`config.mk`:
```
export PLATFORM = asap7
export DESIGN_NAME = aes_ct_unpacker
export DESIGN_NICKNAME = d
export VERILOG_FILES = /design/src/rtl/aes_pkg.sv /design/src/rtl/aes_blk_fifo.sv /design/src/rtl/aes_ct_unpacker.sv
export SDC_FILE = /design/constraint.sdc
export NUM_CORES = 1
export LEC_CHECK = 0
export BUFFER_PORTS_ARGS = -buffer_cell BUFx2_ASAP7_75t_R
export CAP_MARGIN = 20
export CORE_ASPECT_RATIO = 1.25
export CORE_MARGIN = 2
export CORE_UTILIZATION = 59
export CORNER = TC
export CTS_BUF_LIST = BUFx4_ASAP7_75t_R
export DETAILED_ROUTE_END_ITERATION = 8
export GPL_TIMING_DRIVEN = 0
export HOLD_SLACK_MARGIN = 8.0
export MAX_ROUTING_LAYER = M5
export PLACE_DENSITY = 0.84
export SYNTH_ARGS = -nofsm -noshare
export SYNTH_HDL_FRONTEND = slang
export SYNTH_SLANG_ARGS = --single-unit
```
`constraint.sdc`:
```
# times in ps, capacitances in fF
create_clock -name iClk -period 320 [get_ports iClk]
set_input_delay 32 -clock iClk [delete_from_list [all_inputs] [get_ports iClk]]
set_output_delay 32 -clock iClk [all_outputs]
set_load 1 [all_outputs]
```
`src/rtl/aes_pkg.sv`:
```
`default_nettype none
// ============================================================================
// Module  : aes_pkg
// Brief   : Shared AES datapath constants, block/word types and the helper
//           that selects one 32-bit word out of a 128-bit block.
// Revision: 1.0 - initial release
// ============================================================================
package aes_pkg;

  localparam int AES_BLK_W         = 128;
  localparam int AES_WORD_W        = 32;
  localparam int AES_WORDS_PER_BLK = 4;
  localparam int AES_IDX_W         = 2;

  typedef logic [AES_BLK_W-1:0]  aes_block_t;
  typedef logic [AES_WORD_W-1:0] aes_word_t;
  typedef logic [AES_IDX_W-1:0]  aes_idx_t;

  // Word 0 is the most-significant word of the block.
  function automatic aes_word_t aes_word_sel(input aes_block_t blk, input aes_idx_t idx);
    aes_word_t w;
    case (idx)
      2'd0:    w = blk[127:96];
      2'd1:    w = blk[95:64];
      2'd2:    w = blk[63:32];
      default: w = blk[31:0];
    endcase
    return w;
  endfunction

endpackage
`default_nettype wire

```
`src/rtl/aes_blk_fifo.sv`:
```
`default_nettype none
// ============================================================================
// Module  : aes_blk_fifo
// Brief   : DEPTH x 128-bit circular buffer with push/pop/flush and
//           occupancy count. Head entry is presented combinationally.
//           Callers never push when full nor pop when empty.
// Revision: 1.0 - initial release
// ============================================================================
module aes_blk_fifo
  import aes_pkg::*;
#(
  parameter int DEPTH = 4,
  parameter int CNT_W = $clog2(DEPTH) + 1
) (
  input  logic             iClk,
  input  logic             iReset_n,
  input  logic             iPush,
  input  logic             iPop,
  input  logic             iFlush,
  input  aes_block_t       iWrData,
  output aes_block_t       oRdData,
  output logic [CNT_W-1:0] oCount,
  output logic             oFull,
  output logic             oEmpty
);

  localparam int PTR_W = $clog2(DEPTH);

  logic [PTR_W-1:0] wr_ptr_q, wr_ptr_d;
  logic [PTR_W-1:0] rd_ptr_q, rd_ptr_d;
  logic [CNT_W-1:0] count_q,  count_d;
  aes_block_t       mem_q [DEPTH];
  aes_block_t       mem_d [DEPTH];

  // Pointer and count update; power-of-two depth lets the pointers wrap naturally.
  always_comb begin
    wr_ptr_d = wr_ptr_q;
    rd_ptr_d = rd_ptr_q;
    count_d  = count_q;
    if (iFlush) begin
      wr_ptr_d = '0;
      rd_ptr_d = '0;
      count_d  = '0;
    end else begin
      if (iPush) wr_ptr_d = wr_ptr_q + PTR_W'(1);
      if (iPop)  rd_ptr_d = rd_ptr_q + PTR_W'(1);
      case ({iPush, iPop})
        2'b10:   count_d = count_q + CNT_W'(1);
        2'b01:   count_d = count_q - CNT_W'(1);
        default: count_d = count_q;
      endcase
    end
  end

  // Storage write; flush leaves contents alone since the count masks them.
  always_comb begin
    mem_d = mem_q;
    if (iPush && !iFlush) mem_d[wr_ptr_q] = iWrData;
  end

  // Control state register.
  always_ff @(posedge iClk or negedge iReset_n) begin
    if (!iReset_n) begin
      wr_ptr_q <= '0;
      rd_ptr_q <= '0;
      count_q  <= '0;
    end else begin
      wr_ptr_q <= wr_ptr_d;
      rd_ptr_q <= rd_ptr_d;
      count_q  <= count_d;
    end
  end

  // Data storage register, no reset needed: never visible while unoccupied.
  always_ff @(posedge iClk) begin
    mem_q <= mem_d;
  end

  assign oRdData = mem_q[rd_ptr_q];
  assign oCount  = count_q;
  assign oFull   = (count_q == CNT_W'(DEPTH));
  assign oEmpty  = (count_q == '0);

endmodule
`default_nettype wire

```
`src/rtl/aes_ct_unpacker.sv`:
```
`default_nettype none
// ============================================================================
// Module  : aes_ct_unpacker
// Brief   : Captures AES ciphertext blocks on the rising edge of the core's
//           done level, buffers DEPTH blocks and streams them as 32-bit
//           words (MSW first) on a show-ahead valid/ready interface.
//           Optional macro AES_CT_OVF_CNT_EN adds oOvfCount, a saturating
//           8-bit count of dropped blocks.
// Revision: 1.0 - initial release
// ============================================================================
module aes_ct_unpacker
  import aes_pkg::*;
#(
  parameter int DEPTH = 4,
  parameter int CNT_W = $clog2(DEPTH) + 1
) (
  input  logic             iClk,
  input  logic             iReset_n,
  input  logic             iBlkValid,
  input  logic [127:0]     iBlkData,
  input  logic             iFlush,
  output logic             oWordValid,
  output logic [31:0]      oWordData,
  output logic             oWordLast,
  input  logic             iWordReady,
  output logic [CNT_W-1:0] oCount,
  output logic             oEmpty,
  output logic             oFull,
  output logic             oOverflow
`ifdef AES_CT_OVF_CNT_EN
  ,
  output logic [7:0]       oOvfCount
`endif
);

  localparam aes_idx_t LAST_IDX = AES_IDX_W'(AES_WORDS_PER_BLK - 1);

  logic       blk_valid_q, blk_valid_d;
  aes_idx_t   idx_q,       idx_d;
  logic       ovf_q,       ovf_d;

  logic       blk_rise;
  logic       do_push;
  logic       do_drop;
  logic       do_xfer;
  logic       do_pop;
  aes_block_t head_blk;
  logic       fifo_full;
  logic       fifo_empty;

  aes_blk_fifo #(
    .DEPTH (DEPTH),
    .CNT_W (CNT_W)
  ) u_fifo (
    .iClk     (iClk),
    .iReset_n (iReset_n),
    .iPush    (do_push),
    .iPop     (do_pop),
    .iFlush   (iFlush),
    .iWrData  (iBlkData),
    .oRdData  (head_blk),
    .oCount   (oCount),
    .oFull    (fifo_full),
    .oEmpty   (fifo_empty)
  );

  // Push/pop decisions; fullness is the registered count, so a pop in the
  // same cycle never rescues an incoming block.
  always_comb begin
    blk_rise = iBlkValid && !blk_valid_q;
    do_push  = blk_rise && !fifo_full && !iFlush;
    do_drop  = blk_rise &&  fifo_full && !iFlush;
    do_xfer  = !fifo_empty && iWordReady;
    do_pop   = do_xfer && (idx_q == LAST_IDX) && !iFlush;
  end

  // Edge-detect, word index and sticky overflow next-state.
  always_comb begin
    blk_valid_d = iBlkValid;
    idx_d       = idx_q;
    ovf_d       = ovf_q;
    if (iFlush) begin
      idx_d = '0;
      ovf_d = 1'b0;
    end else begin
      if (do_xfer) idx_d = idx_q + AES_IDX_W'(1);
      if (do_drop) ovf_d = 1'b1;
    end
  end

  // Top-level state register.
  always_ff @(posedge iClk or negedge iReset_n) begin
    if (!iReset_n) begin
      blk_valid_q <= 1'b0;
      idx_q       <= '0;
      ovf_q       <= 1'b0;
    end else begin
      blk_valid_q <= blk_valid_d;
      idx_q       <= idx_d;
      ovf_q       <= ovf_d;
    end
  end

`ifdef AES_CT_OVF_CNT_EN
  logic [7:0] ovf_cnt_q, ovf_cnt_d;

  // Saturating dropped-block counter, stepped by the same event as the flag.
  always_comb begin
    ovf_cnt_d = ovf_cnt_q;
    if (iFlush)                            ovf_cnt_d = '0;
    else if (do_drop && ovf_cnt_q != 8'hFF) ovf_cnt_d = ovf_cnt_q + 8'd1;
  end

  // Dropped-block counter register.
  always_ff @(posedge iClk or negedge iReset_n) begin
    if (!iReset_n) ovf_cnt_q <= '0;
    else           ovf_cnt_q <= ovf_cnt_d;
  end

  assign oOvfCount = ovf_cnt_q;
`endif

  // Show-ahead outputs; data is forced to zero when nothing is held.
  assign oWordValid = !fifo_empty;
  assign oWordData  = fifo_empty ? '0 : aes_word_sel(head_blk, idx_q);
  assign oWordLast  = !fifo_empty && (idx_q == LAST_IDX);
  assign oEmpty     = fifo_empty;
  assign oFull      = fifo_full;
  assign oOverflow  = ovf_q;

endmodule
`default_nettype wire

```
Yosys cells after proc, flatten, opt, wreduce, memory -nomap -nowiden:

Index checks and enable logic that the tools add are counted.
Widths: inputs -> output; s select.

* add/sub/neg operators: 5
* magnitude comparators: 3
* eq/ne operators: 6
* multiplexer cells: 18
* bitwise logic cells: 2
* reduce and logical (&&, ||, !) cells: 22

Operator list (number)
* $bwmux 512: 1
* $mux 128: 3
* $bmux 128 s2: 1
* $demux 128 s2: 1
* $pmux 32 s3: 1
* $mux 32: 1
* $mux 2: 6
* $logic_and 1x1->1: 11
* $reduce_bool 2->1: 4
* $add 2x1->2 const B: 3
* $eq 2x2->1 const B: 3
* $ge 3x3->1 const B: 2
* $not 2->3: 2
* $pmux 3 s2: 1
* $eq 2x1->1 const B: 2
* $logic_not 1->1: 4
* $add 3x1->3 const B: 1
* $eq 3x3->1 const B: 1
* $logic_not 3->1: 1
* $lt 3x1->1 const B: 1
* $mux 3: 1
* $reduce_bool 3->1: 1
* $sub 3x1->3 const B: 1
* $logic_not 2->1: 1
* $mux 1: 2

* flip-flop bits (word level): 523
* bits of input ports: 133
* word-level logic and storage cells: 66

Logic depth before layout (Yosys ltp):

Gate-level depths: netlist of run 1.

* word-level depth: 8
* gate-level depth with buffers: 9
* gate-level depth less buffers: 6

Modules after synthesis:

Synthesis of run 1 repeated with hierarchy kept, for this count alone.

* cell total of the unflattened synthesis: 2889
* area total of the unflattened synthesis: 361.963 µm²

Modules (own cells, without submodules)
* aes_blk_fifo: instances 1, cells each 2682, area each 340.982 µm², seq. area each 151.953 µm²
* aes_ct_unpacker: instances 1, cells each 207, area each 20.981 µm², seq. area each 1.516 µm²

Worst setup path before layout of run 1:

No wires, ideal clock.

* path kind: register to output
* start point: register u_fifo.rd_ptr_q[0]
* end point: output oWordData[25]
* arrival time: 256.1 ps
* required time: 288.0 ps
* path slack: 31.9 ps
* cell stages (with the launch flop): 8
* path buffers: 4
* path through: DFFASRHQNx1 BUFx6f BUFx6f BUFx3 BUFx2 OA211x2 OR3x1 AO222x2

* longest elaborated chain between the ends: 6

RTL lines
* from (decl): line aes_blk_fifo.sv:30 `logic [PTR_W-1:0] rd_ptr_q, rd_ptr_d;`
* from (signal assigned): line aes_blk_fifo.sv:69 `rd_ptr_q <= rd_ptr_d;`
* $not 2->3 (not written as such): line aes_blk_fifo.sv:79 `assign oRdData = mem_q[rd_ptr_q];`
* $bmux 128 s2: line aes_blk_fifo.sv:79
* $mux 128 (not written as such) (2 in a row): line aes_blk_fifo.sv:79
* $pmux 32 s3: line aes_pkg.sv:22 `case (idx)`
* $mux 32: line aes_ct_unpacker.sv:125 `assign oWordData = fifo_empty ? '0 : aes_word_sel(head_blk, idx_q);`
* to (decl): line aes_ct_unpacker.sv:23 `output logic [31:0] oWordData,`

Every way passes these cells. The select of a mux whose other input is x is not followed.

Final worst setup path of run 1:

* start point: register u_fifo.rd_ptr_q[0]
* end point: output oWordData[17]

Same word-level chain as after synthesis.

==> results of run 1 <==
-- kinds of logic (layout without fill, tap and decap cells) --
| kind of cell | count (synthesis) | count (layout) | share of synthesized area |
|---|---|---|---|
| AND/OR/NAND/NOR | 878 | 878 | 0.220 |
| buffers and inverters | 377 | 1270 | 0.0923 |
| flip-flops | 523 | 523 | 0.438 |
| other | 1 | 11 | 0.000125 |
| XOR/XNOR | 4 | 4 | 0.00183 |
| AO/OA/AOI/OAI | 869 | 869 | 0.248 |
-- power by group through the flow --
stage | clock network (µW) | logic (µW) | registers (µW)
after floorplan | 0 | 958 | 2980
after global placement | 0 | 1130 | 3000
after detailed placement | 0 | 1150 | 3010
after CTS | 1460 | 1280 | 2940
after global routing | 1530 | 1360 | 2970
final | 1480 | 1320 | 2950
-- layer usage --
metal | global-route usage | wire length (µm)
M2 | 0.309 | 3140
M3 | 0.343 | 5520
M4 | 0.0341 | 1450
M5 | 0.0454 | 484
M6 | - | 0
M7 | - | 0
-- area by class of cell --
cell class,instances,share of cell area
inverters,166,0.0171
well taps,200,0.0135
clock buffers,135,0.0319
multi-input cells,1751,0.382
tie cells,11,0.00111
plain buffers,208,0.0683
repair buffers,743,0.129
clock inverters,18,0.00257
flip-flops and latches,523,0.355
-- metrics by stage --
step / hold WS (ps) / cells / total power [µW]
floorplan: 10.8 / 2662 / 3930
global placement: 36.8 / 3034 / 4130
detailed placement: 36.6 / 3034 / 4160
CTS: 8.01 / 3735 / 5680
global route: 7.98 / 3755 / 5860
finish: 12.9 / 3755 / 5750
-- layout by cell type (no fill, tap or decap), types with 2 or more instances in the layout --
master,n
AND3x1,10
NAND2x1,235
AO21x1,538
BUFx3,91
OA211x2,129
TIEHIx1,11
BUFx4,137
AO32x1,24
BUFx12f,55
AND3x4,2
AO222x2,32
INVx4,2
AND2x2,124
DFFHQNx1,512
AO21x2,42
OAI21x1,66
AO22x2,2
XNOR2x2,4
OR3x1,39
BUFx2,741
OA21x2,25
NOR2x1,396
DFFASRHQNx1,11
AO33x2,8
INVx2,16
OR2x2,65
BUFx6f,39
INVx1,162
AND2x4,2
BUFx4f,23
INVx3,4
-- registers in the layout (all words and copies together), names as in the netlist --
name             count
u_fifo.mem_q       512
u_fifo.oCount        3
u_fifo.rd_ptr_q      2
idx_q                2
blk_valid_q          1
oOverflow            1
u_fifo.wr_ptr_q      2
-- worst max-delay path: cells and delay by family (launching register included) --
family                 cells  cell delay, ps
and+or+nand+nor            1              45
AOI/OAI and AO/OA          3             109
DFF                        1              62
buffers and inverters      4              95
-- what timing repair did --
action | in CTS | in global routing
hold buffers | 539 | 6
cloned | 3 | 5
setup buffers | 7 | 13
pin swaps | 17 | 19
endpoints found under the hold margin | 534 | 8
gates resized for setup | 143 | 54
setup endpoints to repair | 105 | 223
-- final timing paths --
path	startpoint	endpoint	depth (start not counted)
min reg2reg	u_fifo.mem_q[4]	u_fifo.mem_q[4]	2
max in group asynchronous	iReset_n	u_fifo.wr_ptr_q[0]	7
max reg2reg	u_fifo.oCount[1]	u_fifo.mem_q[391]	10
max	u_fifo.rd_ptr_q[0]	oWordData[17]	8
min	iBlkData[115]	u_fifo.mem_q[243]	6
min in group asynchronous	iReset_n	blk_valid_q	7
==> results_dict.tcl, run 1 <==
set metrics [dict create \
    outcome "finished, violations left" \
    violations "setup timing" \
    avgSynthCellArea_um2 0.132 \
    fin_crit_sh 1.46 \
    stdcell_area_um2 432 \
    worstSkewPairLatency_ps 108 \
    yosysWarnings 1 \
    regArea_um2 153 \
    synth_top_area_cell "DFFHQNx1" \
    coreArea_um2 586 \
    root_buffer "BUFx4" \
    dpl_cell_area_um2 369 \
    ant_nets 0 \
    seqPwrFrac 0.513 \
    drc_errors 0 \
    rsz0062_at_grt "true" \
    areaGrowthSynthToFinish_pct 23.3 \
    clock_power_share 0.258 \
    grt_util_all_layers 0.198 \
    io-pin-count 173 \
    n_fill_cell 2662 \
    synth_cell_type_count 36 \
    nNetsFinal 3625 \
    worst_pin_slew_ps 70.8 \
    powerDensity_mw_per_mm2 13300 \
    gp_congestion 0.714 \
    cts_inserted_buffers 88 \
    grt_pass1_wl_um 15300 \
    cts_buffer_depth 3 \
    cts_tree "built" \
    relSlewSlack 0.779 \
    dieArea_um2 806 \
    crit_path_max_fanout 7 \
    syn_area_um2 350 \
    hold_viol 0 \
    drtIter0Drc 712 \
    n_antenna_cell 0 \
    synth_most_common_cell "AO21x1" \
    multi_input_area_um2 165 \
    synth_top_cells_by_area "DFFHQNx1, AO21x1, NOR2x1, NAND2x1, OA211x2" \
    r2r_slack_ps 4 \
    cp-start-kind "register" \
    die_h_um 31.2 \
    grt_pass1_vias 26600 \
    cp_common_cell "BUFx12f" \
    layout_setup_ws_ps -147 \
    std_cell_rows 100 \
    cts_max_level 3 \
    worstPathArrival_ps 435 \
    routed_wl_um 10600 \
    critPathKind "reg -> out" \
    max_freq_ghz 2.14 \
    clkTransAtPathRegs_ps 19 \
    finalSetupViolCount 32 \
    finalSetupTns_ps -4449 \
    slowest_delay_ps 62 \
    min_period_ps 467 \
    hp-class "in -> reg" \
    num_vias 29100 \
    dp_hpwl_um 7100 \
    start_util 0.598 \
    ys_seq_area_frac 0.438 \
    endpoint_kind "output port" \
    power_leakage_uw 0.438 \
    critPathRequiredTime_ps 288 \
    synth_top_area_share 0.426 \
    synthTopCellsByCount "AO21x1, DFFHQNx1, NOR2x1" \
    syn-instance-count 2652 \
    drive_gt1_frac 0.435 \
    crit_slowest_cell "DFFASRHQNx1" \
    wl_per_cell_um 2.82 \
    utilization 0.737 \
    pre_cts_slack_ps -45.0 \
    switching_power_uw 1590 \
    first_pass_iters 4 \
    grt_start_max_net_pins 13 \
    maxCapViolCount 0 \
    p_int_uw 4160 \
    synth_ff_type "DFFHQNx1" \
    finClkSkew_ps 4.19 \
    cp_cell_sequence "BUFx6f -> BUFx12f -> BUFx12f -> OA21x2 -> AO32x1 -> OR3x1 -> AO222x2 -> BUFx3" \
    ir_drop_mv 7.05 \
    clkSinkCount 523 \
    viasPerCell 7.75 \
    fp.dieW_um 25.8 \
    synthArstFlopShare 0.0210 \
    grt_remaining_overflow 0 \
    slew_viol_final 0 \
    synth-seq-cells 523 \
    p_comb_frac 0.229 \
    numPortBuffers 172 \
    power.share.switching 0.277 \
]
(Power assumes the default switching activity.)
==> run 2, diff against run 1 <==
--- a/config.mk
+++ b/config.mk
@@ -17,6 +17,7 @@
 export HOLD_SLACK_MARGIN = 8.0
 export MAX_ROUTING_LAYER = M5
 export PLACE_DENSITY = 0.84
+export SKIP_CTS_REPAIR_TIMING = 1
 export SYNTH_ARGS = -nofsm -noshare
 export SYNTH_HDL_FRONTEND = slang
 export SYNTH_SLANG_ARGS = --single-unit
==> results_dict.tcl, run 2 (same netlist as run 1, synthesis figures left out) <==
set metrics [dict create \
    outcome "finished, violations left" \
    violations "setup timing" \
    routed_wl_um 11000 \
    finalSetupTns_ps -8829 \
    drtIter0Drc 723 \
    cts_buffer_depth 3 \
    largest_register_ffs 512 \
    slew_viol_final 0 \
    io-pin-count 173 \
    ir_drop_mv 7.04 \
    fp.dieW_um 25.8 \
    routedLengthm2_um 3160 \
    grt_start_max_net_pins 13 \
    worstPathArrival_ps 435 \
    fin_crit_sh 1.46 \
    finalSetupViolCount 442 \
    critPathBufInv 4 \
    drc_errors 0 \
    areaGrowthSynthToFinish_pct 26.8 \
    min_period_ps 467 \
    die_h_um 31.2 \
    dr_wl_m3_um 5760 \
    hp-class "in -> reg" \
    multi_input_area_um2 167 \
    coreArea_um2 586 \
    gp_congestion 0.714 \
    crit_path_max_fanout 10 \
    rsz0062_at_grt "true" \
    cp_common_cell "BUFx12f" \
    cp-start-kind "register" \
    final_common_cell "BUFx2" \
    clkTransAtPathRegs_ps 19 \
    dpl_cell_area_um2 369 \
    critPathRequiredTime_ps 288 \
    grt_pass1_wl_um 13900 \
    cts_inserted_buffers 88 \
    n_fill_cell 2508 \
    max_freq_ghz 2.14 \
    power_leakage_uw 0.470 \
    utilization 0.758 \
    cp_cell_sequence "BUFx6f -> BUFx12f -> BUFx12f -> OA21x2 -> AO32x1 -> OR3x1 -> AO222x2 -> BUFx3" \
    regArea_um2 153 \
    largest_register "u_fifo.mem_q" \
    endpoint_kind "output port" \
    slowest_delay_ps 62 \
    root_buffer "BUFx4" \
    std_cell_rows 100 \
    nNetsFinal 3675 \
    numPortBuffers 172 \
    maxCapViolCount 0 \
    dieArea_um2 806 \
    critPathKind "reg -> out" \
    path_delay_family "compound AO/OA/AOI/OAI gates" \
    wl_per_cell_um 2.88 \
    crit_slowest_cell "DFFASRHQNx1" \
    grt_pass1_vias 23500 \
    grt_remaining_overflow 0 \
    drive_gt1_frac 0.446 \
    worstSkewPairLatency_ps 110 \
    layout_setup_ws_ps -147 \
    first_pass_iters 4 \
    dp_hpwl_um 7100 \
    relSlewSlack 0.807 \
    finalPower_uw 5780 \
    final_cell_mix "BUFx2, AO21x1, DFFHQNx1" \
    start_util 0.598 \
    powerDensity_mw_per_mm2 13000 \
    grt_util_all_layers 0.181 \
    stdcell_area_um2 444 \
    finClkSkew_ps 6.07 \
    cts_tree "built" \
    n_antenna_cell 0 \
    m4_length_um 1530 \
    worst_pin_slew_ps 61.8 \
    clkSinkCount 523 \
    ant_nets 0 \
    num_vias 29500 \
    cts_max_level 3 \
    hold_viol 0 \
    viasPerCell 7.77 \
    hold_ws_ps 13.6 \
]
## run 2: layout make-up
cell class                      count  share of cell area
Multi-Input combinational cell   1751               0.376
Sequential cell                   523               0.346
Timing Repair Buffer              791               0.145
Buffer                            210              0.0696
Clock buffer                      135              0.0310
Inverter                          166              0.0166
Tap cell                          200              0.0131
Clock inverter                     18             0.00249
Tie cell                           11             0.00108
## run 2: layer usage
metal | track usage | up-vias | part of all wire
M7 | - | - | 0
M4 | 0.0477 | 375 | 0.14
M6 | - | 0 | 0
M3 | 0.292 | 2741 | 0.53
M5 | 0.0594 | 0 | 0.048
M2 | 0.280 | 15800 | 0.29
M1 | - | 10600 | -
## run 2: final timing paths
check,start,to,slack [ps],cells past startpoint
worst min register to register,u_fifo.mem_q[114],u_fifo.mem_q[114],66,2
worst max-delay path,u_fifo.rd_ptr_q[0],oWordData[17],-147,8
min in group asynchronous,iReset_n,oOverflow,20,7
worst min-delay path,iBlkData[47],u_fifo.mem_q[431],14,6
worst max register to register,u_fifo.oCount[1],u_fifo.mem_q[16],-34,11
max in group asynchronous,iReset_n,u_fifo.wr_ptr_q[0],275,7
## run 2: worst register-to-register path, delay by kind of cell, from the launching register on
family	cells	stage delay [ps]
compound gates	2	52
simple gates	3	68
flops	1	80
buf+inv	6	140
## run 2: where the power goes
part | total [µW] | internal, µW | switching (µW)
logic | 1330 | 792 | 541
registers | 2960 | 2620 | 340
clock network | 1490 | 759 | 730
## run 2: through the flow
step / setup slack, ps / cells
2_1_floorplan: 31.9 / 2662
3_3_place_gp: -45.3 / 3034
3_5_place_dp: -45.0 / 3034
4_1_cts: -164 / 3187
5_1_grt: -156 / 3805
6_report: -147 / 3805
==> run 3, diff against run 2 <==
--- a/config.mk
+++ b/config.mk
@@ -11,12 +11,13 @@
 export CORE_MARGIN = 2
 export CORE_UTILIZATION = 59
 export CORNER = TC
-export CTS_BUF_LIST = BUFx4_ASAP7_75t_R
+export CTS_BUF_LIST = BUFx2_ASAP7_75t_R BUFx4_ASAP7_75t_R BUFx8_ASAP7_75t_R
 export DETAILED_ROUTE_END_ITERATION = 8
 export GPL_TIMING_DRIVEN = 0
 export HOLD_SLACK_MARGIN = 8.0
 export MAX_ROUTING_LAYER = M5
 export PLACE_DENSITY = 0.84
+export SETUP_SLACK_MARGIN = 15.0
 export SKIP_CTS_REPAIR_TIMING = 1
 export SYNTH_ARGS = -nofsm -noshare
 export SYNTH_HDL_FRONTEND = slang
==> results_dict.tcl, run 3 (same netlist as run 1, synthesis figures left out) <==
set metrics [dict create \
    outcome "finished, violations left" \
    violations "setup timing" \
    switching_power_uw 1540 \
    powerDensity_mw_per_mm2 13400 \
    numPortBuffers 172 \
    coreArea_um2 586 \
    critPathRequiredTime_ps 288 \
    gr-usage-m4 0.0436 \
    drc_errors 0 \
    grt_pass1_wl_um 13900 \
    final_cells 3577 \
    num_vias 28100 \
    final_cell_mix "BUFx2, AO21x1, DFFHQNx1" \
    grt.busiest_layer "M3" \
    worstReg2RegStart "u_fifo.oCount[1]" \
    hold_viol 0 \
    n_fill_cell 2660 \
    dieArea_um2 806 \
    power_leakage_uw 0.450 \
    endpoint_kind "output port" \
    hold_path_startpoint "iWordReady" \
    crit_start "u_fifo.rd_ptr_q[0]" \
    grt_util_all_layers 0.181 \
    nNetsFinal 3469 \
    largest_register_ffs 512 \
    dr_wl_m3_um 5410 \
    routedLengthm2_um 3100 \
    ant_nets 0 \
    clock_power_share 0.263 \
    drive_gt1_frac 0.406 \
    cts_inserted_buffers 58 \
    use_m2 0.285 \
    final_common_cell "BUFx2" \
    clkTransAtPathRegs_ps 17 \
    worstPathArrival_ps 420 \
    start_util 0.598 \
    rsz0062_at_grt "true" \
    slew_viol_final 0 \
    grtUsagem3 0.292 \
    p_int_uw 4210 \
    relSlewSlack 0.810 \
    multi_input_area_um2 167 \
    cts_buffer_depth 3 \
    finClkSkew_ps 6.34 \
    n_antenna_cell 0 \
    areaGrowthSynthToFinish_pct 22.3 \
    root_buffer "BUFx8" \
    grt_pass1_vias 23200 \
    maxCapViolCount 0 \
    crit_path_max_fanout 10 \
    routed_wl_um 10500 \
    power.share.switching 0.268 \
    cts_max_level 2 \
    p_comb_frac 0.223 \
    min_period_ps 452 \
    viasPerCell 7.86 \
    hp-class "in -> reg" \
    utilization 0.731 \
    grt_start_max_net_pins 16 \
    gp_congestion 0.714 \
    seqPwrFrac 0.514 \
    fin_crit_sh 1.41 \
    drtIter0Drc 686 \
    first_pass_iters 6 \
    finalPower_uw 5750 \
    hold_ws_ps 14.4 \
    regArea_um2 153 \
    worst_pin_slew_ps 60.8 \
    grt_remaining_overflow 0 \
    clkSinkCount 523 \
    ir_drop_mv 8.35 \
    worstSkewPairLatency_ps 93 \
    wl_per_cell_um 2.92 \
    dp.cells 3034 \
    cts_tree "built" \
    io-pin-count 173 \
    dp_hpwl_um 7100 \
    layout_setup_ws_ps -132 \
    fp.dieW_um 25.8 \
    cp-start-kind "register" \
    std_cell_rows 100 \
    m4_length_um 1430 \
    max_freq_ghz 2.21 \
    critPathKind "reg -> out" \
    finalSetupViolCount 479 \
    largest_register "u_fifo.mem_q" \
    die_h_um 31.2 \
]
run 3: cell count changes in the layout (fill, tap and decap cells not counted):
cell,change
BUFx4,-136
BUFx2,-124
BUFx8,+71
AND2x2,-14
AND2x4,+14
INVx2,-13
BUFx12f,-11
BUFx6f,-11
NOR2x1,+9
NOR2x2,-9
BUFx3,-4
BUFx4f,-1
INVx3,+1
run 3: layout make-up:
type                       instances  area share
buffer                           211      0.0724
clock buffer                      95      0.0332
clock inverter                     6    0.000987
inverter                         166      0.0173
multi-input combinational       1751       0.390
sequential                       523       0.358
tap                              200      0.0136
tie                               11     0.00112
timing repair buffer             614       0.113
run 3: worst paths after layout:
path                                       to  slack (ps)  depth (start not counted)
max                             oWordData[17]        -132                          8
min                                  idx_q[0]          14                          5
max reg2reg                  u_fifo.mem_q[19]         -33                          8
min reg2reg                 u_fifo.mem_q[119]          66                          2
max in group asynchronous  u_fifo.wr_ptr_q[0]         278                          6
min in group asynchronous         blk_valid_q          19                          6
run 3: power by group through the flow:
stage	sequential (µW)	clock (µW)	combinational [µW]
floorplan	2980	0	958
global placement	3000	0	1130
detailed placement	3010	0	1150
CTS	2950	1500	1160
global route	2980	1560	1330
finish	2960	1510	1280
run 3: stage by stage:
stage	setup TNS (ps)	cell area [µm²]	setup WS, ps
floorplan	0	351	31.9
global placement	-1245	369	-45.3
detailed placement	-1450	369	-45.0
CTS	-4952	384	-146
global route	-9817	428	-134
finish	-7970	428	-132
run 3: routing by layer:
metal,vias to the layer above,part of all wire
M4,326,0.14
M5,0,0.049
M7,-,0
M2,15200,0.30
M6,0,0
M3,2410,0.52
M1,10200,-
run 3: critical path: stages (launching register included):
cell         delay, ps
DFFASRHQNx1         61
BUFx6f              28
BUFx12f             25
BUFx12f             20
OA21x2              25
AO32x1              37
OR3x1               47
AO222x2             51
BUFx3               20
